[config.mk]
export PLATFORM = ihp-sg13g2
export DESIGN_NAME = control_unit
export DESIGN_NICKNAME = d
export VERILOG_FILES = /design/src/rtl/control_unit_pkg.sv /design/src/rtl/control_unit_decode.sv /design/src/rtl/control_unit.sv
export SDC_FILE = /design/constraint.sdc
export NUM_CORES = 1
export LEC_CHECK = 0
export ABC_AREA = 1
export BUFFER_PORTS_ARGS = -buffer_cell sg13g2_buf_2
export CAP_MARGIN = 40
export CORE_UTILIZATION = 40
export DETAILED_ROUTE_END_ITERATION = 8
export SYNTH_ARGS = -nofsm -noshare
export SYNTH_HDL_FRONTEND = slang
export SYNTH_SLANG_ARGS = --single-unit
[constraint.sdc]
create_clock -name i_clk -period 1.9 [get_ports i_clk]
set_input_delay 0.38 -clock i_clk [delete_from_list [all_inputs] [get_ports i_clk]]
set_output_delay 0.38 -clock i_clk [all_outputs]
set_load 0.02 [all_outputs]
[src/rtl/control_unit_pkg.sv]
// Shared definitions for the toy-processor control unit: opcodes, ALU function codes,
// sequencer states, instruction field positions and the decoded control bundle.
package control_unit_pkg;

    localparam int INSTR_W  = 16;
    localparam int IR_OP_HI = 15;
    localparam int IR_OP_LO = 12;
    localparam int IR_DR_HI = 11;
    localparam int IR_DR_LO = 9;
    localparam int IR_SA_HI = 8;
    localparam int IR_SA_LO = 6;
    localparam int IR_SB_HI = 5;
    localparam int IR_SB_LO = 3;
    localparam int IMM_W    = 6;

    typedef enum logic [3:0] {
        OP_NOP  = 4'h0, OP_ADD  = 4'h1, OP_SUB  = 4'h2, OP_AND  = 4'h3,
        OP_OR   = 4'h4, OP_XOR  = 4'h5, OP_SLL  = 4'h6, OP_SRL  = 4'h7,
        OP_ADDI = 4'h8, OP_LW   = 4'h9, OP_SW   = 4'hA, OP_BEQ  = 4'hB,
        OP_BNE  = 4'hC, OP_JMP  = 4'hD, OP_MOV  = 4'hE, OP_HALT = 4'hF
    } opcode_e;

    typedef enum logic [2:0] {
        FS_ADD = 3'd0, FS_SUB = 3'd1, FS_AND = 3'd2, FS_OR    = 3'd3,
        FS_XOR = 3'd4, FS_SLL = 3'd5, FS_SRL = 3'd6, FS_PASSA = 3'd7
    } fs_e;

    typedef enum logic [2:0] {
        ST_FETCH     = 3'd0,
        ST_DECODE    = 3'd1,
        ST_EXECUTE   = 3'd2,
        ST_MEM       = 3'd3,
        ST_WRITEBACK = 3'd4,
        ST_HALT      = 3'd5
    } state_e;

    typedef struct packed {
        fs_e  fs;
        logic mb;
        logic md;
        logic wb_en;
        logic is_mem;
        logic is_br;
        logic is_jmp;
        logic is_halt;
    } ctrl_t;

    // BEQ branches on equal (Z=1), BNE on not-equal (Z=0); SA-SB drives Z.
    function automatic logic branch_taken(input opcode_e op, input logic z);
        return ((op == OP_BEQ) && z) || ((op == OP_BNE) && !z);
    endfunction

endpackage

[src/rtl/control_unit_decode.sv]
// Combinational instruction decoder: IR -> ALU function, operand/writeback sources
// and instruction-class flags used by the sequencer.
module control_unit_decode
    import control_unit_pkg::*;
(
    input  logic [INSTR_W-1:0] i_ir,
    output ctrl_t              o_ctrl
);

    opcode_e w_op;

    assign w_op = opcode_e'(i_ir[IR_OP_HI:IR_OP_LO]);

    always_comb begin
        o_ctrl = '0;
        case (w_op)
            OP_ADD:  begin o_ctrl.fs = FS_ADD; o_ctrl.wb_en = 1'b1; end
            OP_SUB:  begin o_ctrl.fs = FS_SUB; o_ctrl.wb_en = 1'b1; end
            OP_AND:  begin o_ctrl.fs = FS_AND; o_ctrl.wb_en = 1'b1; end
            OP_OR:   begin o_ctrl.fs = FS_OR;  o_ctrl.wb_en = 1'b1; end
            OP_XOR:  begin o_ctrl.fs = FS_XOR; o_ctrl.wb_en = 1'b1; end
            OP_SLL:  begin o_ctrl.fs = FS_SLL; o_ctrl.wb_en = 1'b1; end
            OP_SRL:  begin o_ctrl.fs = FS_SRL; o_ctrl.wb_en = 1'b1; end
            OP_ADDI: begin o_ctrl.fs = FS_ADD; o_ctrl.mb = 1'b1; o_ctrl.wb_en = 1'b1; end
            // Loads and stores use the ALU to form SA+imm as the memory address.
            OP_LW: begin
                o_ctrl.fs     = FS_ADD;
                o_ctrl.mb     = 1'b1;
                o_ctrl.md     = 1'b1;
                o_ctrl.wb_en  = 1'b1;
                o_ctrl.is_mem = 1'b1;
            end
            OP_SW:   begin o_ctrl.fs = FS_ADD; o_ctrl.mb = 1'b1; o_ctrl.is_mem = 1'b1; end
            OP_BEQ,
            OP_BNE:  begin o_ctrl.fs = FS_SUB; o_ctrl.is_br = 1'b1; end
            OP_JMP:  begin o_ctrl.fs = FS_PASSA; o_ctrl.is_jmp = 1'b1; end
            OP_MOV:  begin o_ctrl.fs = FS_PASSA; o_ctrl.wb_en = 1'b1; end
            OP_HALT: o_ctrl.is_halt = 1'b1;
            default: ;
        endcase
    end

endmodule

[src/rtl/control_unit.sv]
// Multi-cycle sequencer for the toy processor: holds PC and IR, steps
// FETCH/DECODE/EXECUTE/[MEM]/WRITEBACK and drives register file, ALU and memory controls.
module control_unit
    import control_unit_pkg::*;
#(
    parameter int              PC_W     = 8,
    parameter int              DATA_W   = 8,
    parameter logic [PC_W-1:0] RESET_PC = '0
) (
    input  logic               i_clk,
    input  logic               i_reset,
    input  logic [INSTR_W-1:0] i_instr,
    input  logic               i_z,
    input  logic [DATA_W-1:0]  i_data_a,
    input  logic               i_mem_ready,
    output logic [PC_W-1:0]    o_pc,
    output logic [2:0]         o_sa,
    output logic [2:0]         o_sb,
    output logic [2:0]         o_dr,
    output logic               o_ld,
    output logic [2:0]         o_fs,
    output logic               o_mb,
    output logic [DATA_W-1:0]  o_imm,
    output logic               o_md,
    output logic               o_mw,
    output logic               o_mr,
    output logic               o_halted
);

    state_e             r_state;
    state_e             w_state_next;
    logic [PC_W-1:0]    r_pc;
    logic [PC_W-1:0]    w_pc_next;
    logic [INSTR_W-1:0] r_ir;
    ctrl_t              w_ctrl;
    opcode_e            w_op;
    logic [PC_W-1:0]    w_pc_inc;
    logic [PC_W-1:0]    w_pc_br;

    control_unit_decode u_decode (
        .i_ir   (r_ir),
        .o_ctrl (w_ctrl)
    );

    assign w_op     = opcode_e'(r_ir[IR_OP_HI:IR_OP_LO]);
    assign w_pc_inc = r_pc + PC_W'(1);
    assign w_pc_br  = w_pc_inc + {{(PC_W-IMM_W){r_ir[IMM_W-1]}}, r_ir[IMM_W-1:0]};

    always_ff @(posedge i_clk) begin
        if (i_reset) begin
            r_state <= ST_FETCH;
            r_pc    <= RESET_PC;
            r_ir    <= '0;
        end else begin
            r_state <= w_state_next;
            r_pc    <= w_pc_next;
            if (r_state == ST_FETCH) begin
                r_ir <= i_instr;
            end
        end
    end

    // PC moves only on the edge that retires the instruction.
    always_comb begin
        w_state_next = r_state;
        w_pc_next    = r_pc;
        case (r_state)
            ST_FETCH:  w_state_next = ST_DECODE;
            ST_DECODE: w_state_next = ST_EXECUTE;
            ST_EXECUTE: begin
                if (w_ctrl.is_halt) begin
                    w_state_next = ST_HALT;
                end else if (w_ctrl.is_mem) begin
                    w_state_next = ST_MEM;
                end else if (w_ctrl.wb_en) begin
                    w_state_next = ST_WRITEBACK;
                end else begin
                    w_state_next = ST_FETCH;
                    if (w_ctrl.is_jmp) begin
                        w_pc_next = i_data_a[PC_W-1:0];
                    end else if (w_ctrl.is_br && branch_taken(w_op, i_z)) begin
                        w_pc_next = w_pc_br;
                    end else begin
                        w_pc_next = w_pc_inc;
                    end
                end
            end
            ST_MEM: begin
                if (i_mem_ready) begin
                    if (w_ctrl.wb_en) begin
                        w_state_next = ST_WRITEBACK;
                    end else begin
                        w_state_next = ST_FETCH;
                        w_pc_next    = w_pc_inc;
                    end
                end
            end
            ST_WRITEBACK: begin
                w_state_next = ST_FETCH;
                w_pc_next    = w_pc_inc;
            end
            ST_HALT: w_state_next = ST_HALT;
            default: w_state_next = ST_FETCH;
        endcase
    end

    assign o_pc     = r_pc;
    assign o_sa     = r_ir[IR_SA_HI:IR_SA_LO];
    assign o_sb     = r_ir[IR_SB_HI:IR_SB_LO];
    assign o_dr     = r_ir[IR_DR_HI:IR_DR_LO];
    assign o_fs     = w_ctrl.fs;
    assign o_mb     = w_ctrl.mb;
    assign o_md     = w_ctrl.md;
    assign o_imm    = {{(DATA_W-IMM_W){r_ir[IMM_W-1]}}, r_ir[IMM_W-1:0]};
    assign o_ld     = (r_state == ST_WRITEBACK);
    assign o_mr     = (r_state == ST_MEM) && (w_op == OP_LW);
    assign o_mw     = (r_state == ST_MEM) && (w_op == OP_SW);
    assign o_halted = (r_state == ST_HALT);

endmodule

==> results of run 1 <==
## registers in the layout, indices dropped and copies added, names as in the netlist
register	count
r_state	3
r_ir	16
o_pc	8
## worst max-delay path: stages (launching register included)
cell and delay, ns:
dfrbpq_1 0.28, nand3_1 0.12, buf_4 0.10, nor2_2 0.06, xnor2_1 0.18, xnor2_1 0.18
nand2_1 0.10, nand2_2 0.05, nand2_2 0.06, a21oi_2 0.10, nand2_2 0.06, xnor2_1 0.09
o21ai_1 0.10, a21oi_1 0.07
## power by group through the flow
stage / logic [mW] / clock network (mW) / registers (mW)
after global placement: 0.603 / 0 / 0.980
after floorplan: 0.424 / 0 / 0.984
after CTS: 0.610 / 0.230 / 0.972
final: 0.607 / 0.221 / 0.971
after detailed placement: 0.608 / 0 / 0.983
after global routing: 0.685 / 0.253 / 0.982
## synthesized netlist by cell type (3+ instances only)
cell type	number	area [um^2]
dfrbpq_1	27	1320
nand3_1	11	99.8
nand2b_1	4	36.3
nand2_2	3	32.7
o21ai_1	27	245
a22oi_1	4	43.4
nor3_1	9	81.6
nand2_1	27	196
buf_1	23	167
a21oi_1	35	318
xor2_1	6	87.1
inv_1	43	234
a221oi_1	3	43.5
nor2_1	29	210
xnor2_1	9	131
## through the flow
| stage | worst slack (ns) | hold WS, ns |
|---|---|---|
| after global placement | 0.286 | 0.274 |
| after CTS | 0.179 | 0.295 |
| final | 0.222 | 0.289 |
| after global routing | 0.0783 | 0.317 |
| after detailed placement | 0.206 | 0.280 |
| after floorplan | 0.323 | 0.264 |
## layout make-up
class | count | area (um^2)
clock inverters | 1 | 5.44
repair buffers | 73 | 648
fillers | 509 | 3800
multi-input cells | 178 | 1650
clock buffers | 5 | 72.6
inverters | 43 | 234
flip-flops and latches | 27 | 1320
tie cells | 27 | 196
## repair_timing
| item | in CTS | in global routing |
|---|---|---|
| setup buffers | 0 | 1 |
| gates resized for setup | 0 | 0 |
| hold buffers | 0 | 0 |
| endpoints found under the setup margin | 0 | 1 |
## metal layers
layer   up-vias  GRT usage, %  wire, um
Metal3       35          9.99      3110
Metal5        -             0         6
Metal4        2         0.118       113
Metal2      772          15.0      3610
Metal1     1026             -         -
## worst paths after layout
path / from / slack, ns / cells past startpoint / endpoint
min: r_ir[11]$_SDFFE_PP0P_ / 0.29 / 2 / r_ir[11]$_SDFFE_PP0P_
min reg2reg: r_ir[11]$_SDFFE_PP0P_ / 0.29 / 2 / r_ir[11]$_SDFFE_PP0P_
max: o_pc[0]$_SDFFE_PP0P_ / 0.22 / 13 / o_pc[6]$_SDFFE_PP0P_
max reg2reg: o_pc[0]$_SDFFE_PP0P_ / 0.22 / 13 / o_pc[6]$_SDFFE_PP0P_
## logic make-up after synthesis
family | synth area share (%)
buffers and inverters | 11.9
xor gates and xnor gates | 6.45
other | 0.215
and+or+nand+nor | 22.2
AOI/OAI and AO/OA | 20.0
DFF | 39.2
==> results.txt, run 1 <==
status: complete, no violations
combined global-route utilization of all metal layers: 6.12%
crit start category: register
areal power density over the cells: 436 nW/um^2
number of cells in the finished layout apart from fillers: 354
RSZ-0062 raised after global routing: no
switching part of the total power: 31.1%
Setup Total Neg Slack: 0 ns
worst-case vdd ir drop: 4100 uV
# clock sinks: 27
Slew Viols, Final: 0
power after layout: 1.80 mW
initial core utilization: 42.6%
first-iteration detailed-routing DRC count: 55
final-report hold violation count: 0
first-pass GRT wire length: 11.1 mm
Setup Skew: 0.00684 ns
Port Buffer Count: 61
total wirelength of the detailed-routed design: 6.84 mm
Comb pwr share: 33.8%
gate count of the mapped netlist: 272
Setup violations, final: 0
TritonCTS clock tree: done
Avg Vias per Cell: 5.18
cell-internal power: 1.24 mW
Slew Limit Headroom: 89.8%
Data arrival, critical path: 1.76 ns
largest net degree at the start of global routing: 9
predominant post-synthesis flop cell: dfrbpq_1
static leakage: 248 nW
Worst Path Required: 1.98 ns
final period utilization: 88.3%
proportion of layout cells with a drive suffix above 1: 20.6%
post-route design area: 4120 um^2
Max Fanout on Critical Path: 8
TritonCTS Buffers: 5
clock latency reported for the late side of the worst-skew pair: 0.20 ns
Initial DRT Pass Iterations: 4
Placer Congestion: 0.518
synthesized cell area: 3380 um^2
buffers from clock root to sink, at most: 2
core region area: 7930 um^2
initial antenna violation count: 0
number of max-fanout violations in the final report: 0
total number of H-tree levels: 2
final HPWL from detailed placement: 5.72 mm
well tap count: 0
remaining antenna violation count after routing: 0
Hold WC Path Type: reg -> reg
number of nets in the final layout: 383
ant diodes: 0
post-layout min period: 1.68 ns
total placed cells including tap cells: 347
count of distinct cell types in the synthesized netlist: 24
area added between synthesis and finish: 22.1%
switching power total: 0.559 mW
final standard cell utilization of the core: 52.0%
grt ovf: 0
mean instance size in the synthesized netlist: 12.4 um^2
drt wl/cell: 19.3 um
Chip Width: 127 um
row cnt: 23
clock power share: 12.3%
fraction of power consumed by sequential logic: 54.0%
sequential-to-total area share from yosys stat: 39.2%
DRC violations left: 0
die area: 16,100 um^2
commonest non-fill, non-tap cell in the layout: buf_2
yosys warns: 1
overall die height: 127 um
category of the critical setup timing path: reg -> reg
synthesized flop and latch total: 27
IO Pins: 62
fmax: 596 MHz
number of global-route vias before repair: 1,934
sort of element at the end of the critical path: register
Root Buffer Master: buf_4
total vias in the final route: 1,835
slew of the pin with the lowest slew margin: 0.255 ns
placed standard-cell area: 4030 um^2
commonest cells after routing, fill and taps aside: buf_2 (61), inv_1 (44), a21oi_1 (35), nor2_1 (29)
maxcap violations: 0
clk slew on worst S/H paths: 0.05 ns
Power figures use the tool's default switching activity.
==> run 2: changes to the inputs <==
--- a/config.mk
+++ b/config.mk
@@ -5,7 +5,6 @@
 export SDC_FILE = /design/constraint.sdc
 export NUM_CORES = 1
 export LEC_CHECK = 0
-export ABC_AREA = 1
 export BUFFER_PORTS_ARGS = -buffer_cell sg13g2_buf_2
 export CAP_MARGIN = 40
 export CORE_UTILIZATION = 40
==> results.txt, run 2 <==
status: complete, no violations (unchanged)
Slew Viols, Final: 0 (unchanged)
final period utilization: 91.6% (was 88.3%)
row cnt: 25 (was 23)
TritonCTS Buffers: 5 (unchanged)
sort of element at the end of the critical path: register (unchanged)
Filler Cells Inserted: 592 (was 509)
top cell type by total area after synthesis: dfrbpq_1 (unchanged)
Worst path max stage delay: 0.28 ns (about the same)
Root Buffer Master: buf_4 (unchanged)
Placer Congestion: 0.521 (was 0.518)
final-report hold violation count: 0 (unchanged)
first-iteration detailed-routing DRC count: 97 (was 55)
slew of the pin with the lowest slew margin: 0.258 ns (was 0.255 ns)
placed standard-cell area: 4450 um^2 (was 4030 um^2)
Metal4 routed wirelength: 161 um (was 113 um)
portion of synthesized cell area occupied by the leading cell type: 34.8% (was 39.2%)
worst reg2reg path startpoint: o_pc[2]$_SDFFE_PP0P_ (was o_pc[0]$_SDFFE_PP0P_)
commonest non-fill, non-tap cell in the layout: buf_2 (unchanged)
worst-case vdd ir drop: 8740 uV (was 4100 uV)
die area: 17,500 um^2 (was 16,100 um^2)
first-pass GRT wire length: 13.4 mm (was 11.1 mm)
launch point of the worst hold path: o_pc[6]$_SDFFE_PP0P_ (was r_ir[11]$_SDFFE_PP0P_)
TritonCTS clock tree: done (unchanged)
total number of H-tree levels: 2 (unchanged)
number of global-route vias before repair: 2,258 (was 1,934)
overall die height: 132 um (was 127 um)
Slowest-stage cell, CP: or4_1 (was dfrbpq_1)
ant diodes: 0 (unchanged)
number of nets in the final layout: 412 (was 383)
synthesized cell area: 3800 um^2 (was 3380 um^2)
combined global-route utilization of all metal layers: 6.58% (was 6.12%)
Port Buffer Count: 61 (unchanged)
core region area: 9160 um^2 (was 7930 um^2)
cells resized by post-CTS repair: 0 (unchanged)
buffers from clock root to sink, at most: 2 (unchanged)
Setup Total Neg Slack: 0 ns (unchanged)
sequential-to-total area share from yosys stat: 34.8% (was 39.2%)
internal reg-to-reg setup slack: 0.16 ns (was 0.22 ns)
crit start category: register (unchanged)
DRC violations left: 0 (unchanged)
category of the critical setup timing path: reg -> reg (unchanged)
hold worst-path end: o_pc[6]$_SDFFE_PP0P_ (was r_ir[11]$_SDFFE_PP0P_)
gate count of the mapped netlist: 298 (was 272)
post-route design area: 4530 um^2 (was 4120 um^2)
areal power density over the cells: 321 nW/um^2 (was 436 nW/um^2)
Chip Width: 132 um (was 127 um)
Avg Vias per Cell: 5.53 (was 5.18)
well tap count: 0 (unchanged)
total wirelength of the detailed-routed design: 8.32 mm (was 6.84 mm)
initial antenna violation count: 0 (unchanged)
initial core utilization: 41.5% (was 42.6%)
combined buffer and inverter count along the critical path: 1 (unchanged)
most frequently used cell type in the post-synthesis netlist: nand2_1 (was inv_1)
proportion of layout cells with a drive suffix above 1: 17.2% (was 20.6%)
Hold Path Cell Cnt: 2 (unchanged)
area used by multi-input combinational logic: 2090 um^2 (was 1650 um^2)
synthesized flop and latch total: 27 (unchanged)
drt wl/cell: 21.7 um (was 19.3 um)
count of distinct cell types in the synthesized netlist: 30 (was 24)
static leakage: 301 nW (was 248 nW)
predominant post-synthesis flop cell: dfrbpq_1 (unchanged)
post-layout min period: 1.74 ns (was 1.68 ns)
area added between synthesis and finish: 19.2% (was 22.1%)
reg2reg path depth: 9 (was 13)
yosys warns: 1 (unchanged)
final HPWL from detailed placement: 6.81 mm (was 5.72 mm)
number of max-fanout violations in the final report: 0 (unchanged)
Initial DRT Pass Iterations: 4 (unchanged)
Setup Skew: 0.00354 ns (was 0.00684 ns)
worst setup margin: 0.159 ns (was 0.222 ns)
Seq. cell area: 1320 um^2 (unchanged)
mean instance size in the synthesized netlist: 12.7 um^2 (was 12.4 um^2)
Max Fanout on Critical Path: 8 (unchanged)
total vias in the final route: 2,119 (was 1,835)
number of setup buffers added after CTS: 0 (unchanged)
Slew Limit Headroom: 89.7% (was 89.8%)
final standard cell utilization of the core: 49.4% (was 52.0%)
cell seen most often among critical-path stages: mux2_1
grt ovf: 0 (unchanged)
clk slew on worst S/H paths: 0.05 ns (about the same)
IO Pins: 62 (unchanged)
Setup violations, final: 0 (unchanged)
# clock sinks: 27 (unchanged)
max reg flops: 16 (unchanged)
Hold WC Path Type: reg -> reg (unchanged)
commonest cells after routing, fill and taps aside: buf_2 (61), nand2_1 (52), a21oi_1 (33), buf_1 (28) (was buf_2 (61), inv_1 (44), a21oi_1 (35), nor2_1 (29))
fmax: 574 MHz (was 596 MHz)
Data arrival, critical path: 1.81 ns (was 1.76 ns)
remaining antenna violation count after routing: 0 (unchanged)
RSZ-0062 raised after global routing: no (unchanged)
maxcap violations: 0 (unchanged)
Worst Path Required: 1.96 ns (was 1.98 ns)
largest register by flop count: r_ir (unchanged)
cell-by-cell listing of the critical path: and3_1 > buf_1 > or2_1 > a21o_1 > a21oi_1 > or4_1 > mux2_1 > mux2_1 > a221oi_1 (was nand3_1 > buf_4 > nor2_2 > xnor2_1 > xnor2_1 > nand2_1 > nand2_2 > nand2_2 > a21oi_2 > nand2_2 > xnor2_1 > o21ai_1 > a21oi_1)
Post-synth top cells: nand2_1 (52), a21oi_1 (33), buf_1 (32) (was inv_1 (43), a21oi_1 (35), nor2_1 (29))
kind of cell adding the most delay to the critical path: simple AND/OR/NAND/NOR gates (unchanged)
DRT Metal2 WL: 4.48 mm (was 3.61 mm)
largest net degree at the start of global routing: 9 (unchanged)
R2R Path End: o_pc[7]$_SDFFE_PP0P_ (was o_pc[6]$_SDFFE_PP0P_)
worst setup slack after placement: 0.192 ns (was 0.206 ns)
ranking of synthesized cells by area: dfrbpq_1 (35%), nand2_1 (9.9%), a21oi_1 (7.9%) (was dfrbpq_1 (39%), a21oi_1 (9.4%), o21ai_1 (7.3%))
number of hold buffers added after cts: 0 (unchanged)
Metal3 Routed Length: 3.68 mm (was 3.11 mm)
clock latency reported for the late side of the worst-skew pair: 0.20 ns (about the same)
==> run 2: kinds of logic (layout without fill, tap and decap cells) <==
group           after synthesis  after routing  synth area share [%]
buf+inv                      51            110                  9.89
flops                        27             27                  34.8
other cells                   1             27                 0.191
mux                           4              4                  1.91
xor+xnor                     17             17                  6.50
simple gates                127            127                  28.0
compound gates               71             71                  18.7
==> run 2: worst max-delay path by stage <==
stage | from | end | slack (ns) | cells after the start
finish | o_pc[2]$_SDFFE_PP0P_ | o_pc[7]$_SDFFE_PP0P_ | 0.16 | 9
global route | o_pc[2]$_SDFFE_PP0P_ | o_pc[7]$_SDFFE_PP0P_ | 0.03 | 8
CTS | o_pc[2]$_SDFFE_PP0P_ | o_pc[7]$_SDFFE_PP0P_ | 0.17 | 9
detailed placement | o_pc[2]$_SDFFE_PP0P_ | o_pc[7]$_SDFFE_PP0P_ | 0.19 | 9
global placement | o_pc[2]$_SDFFE_PP0P_ | o_pc[7]$_SDFFE_PP0P_ | 0.25 | 9
floorplan | o_pc[0]$_SDFFE_PP0P_ | o_pc[7]$_SDFFE_PP0P_ | 0.28 | 11
==> run 2: cell type report <==
cell class              count  share of cell area, %
flip-flops and latches     27                   29.2
clock inverters             1                  0.120
repair buffers             89                   16.7
inverters                  15                   1.80
tie cells                  27                   4.33
multi-input cells         219                   46.2
clock buffers               5                   1.60
==> run 2: stage by stage <==
stage	std cells	hold slack [ns]	total power, mW
after floorplan	324	0.276	1.12
after global placement	377	0.281	1.23
after detailed placement	377	0.291	1.24
after CTS	383	0.307	1.47
after global routing	383	0.321	1.53
final	383	0.302	1.46
==> run 2: worst min-delay path, cell delays in order (launching register included) <==
cell and delay [ns]:
dfrbpq_1 0.19, nand2_1 0.04, o21ai_1 0.04
==> run 2: report_power, final <==
| part | switching, mW | total (mW) | internal [mW] |
|---|---|---|---|
| sequential | 0.0419 | 0.876 | 0.834 |
| clock | 0.129 | 0.229 | 0.0993 |
| combinational | 0.210 | 0.351 | 0.140 |
| total | 0.381 | 1.46 | 1.07 |
==> run 2: metal layers <==
metal	part of all wire (%)	GRT usage, %	vias to the layer above
Metal4	1.9	0.188	0
Metal5	0	0	-
Metal3	44	10.5	31
Metal2	54	16.4	923
Metal1	-	-	1165
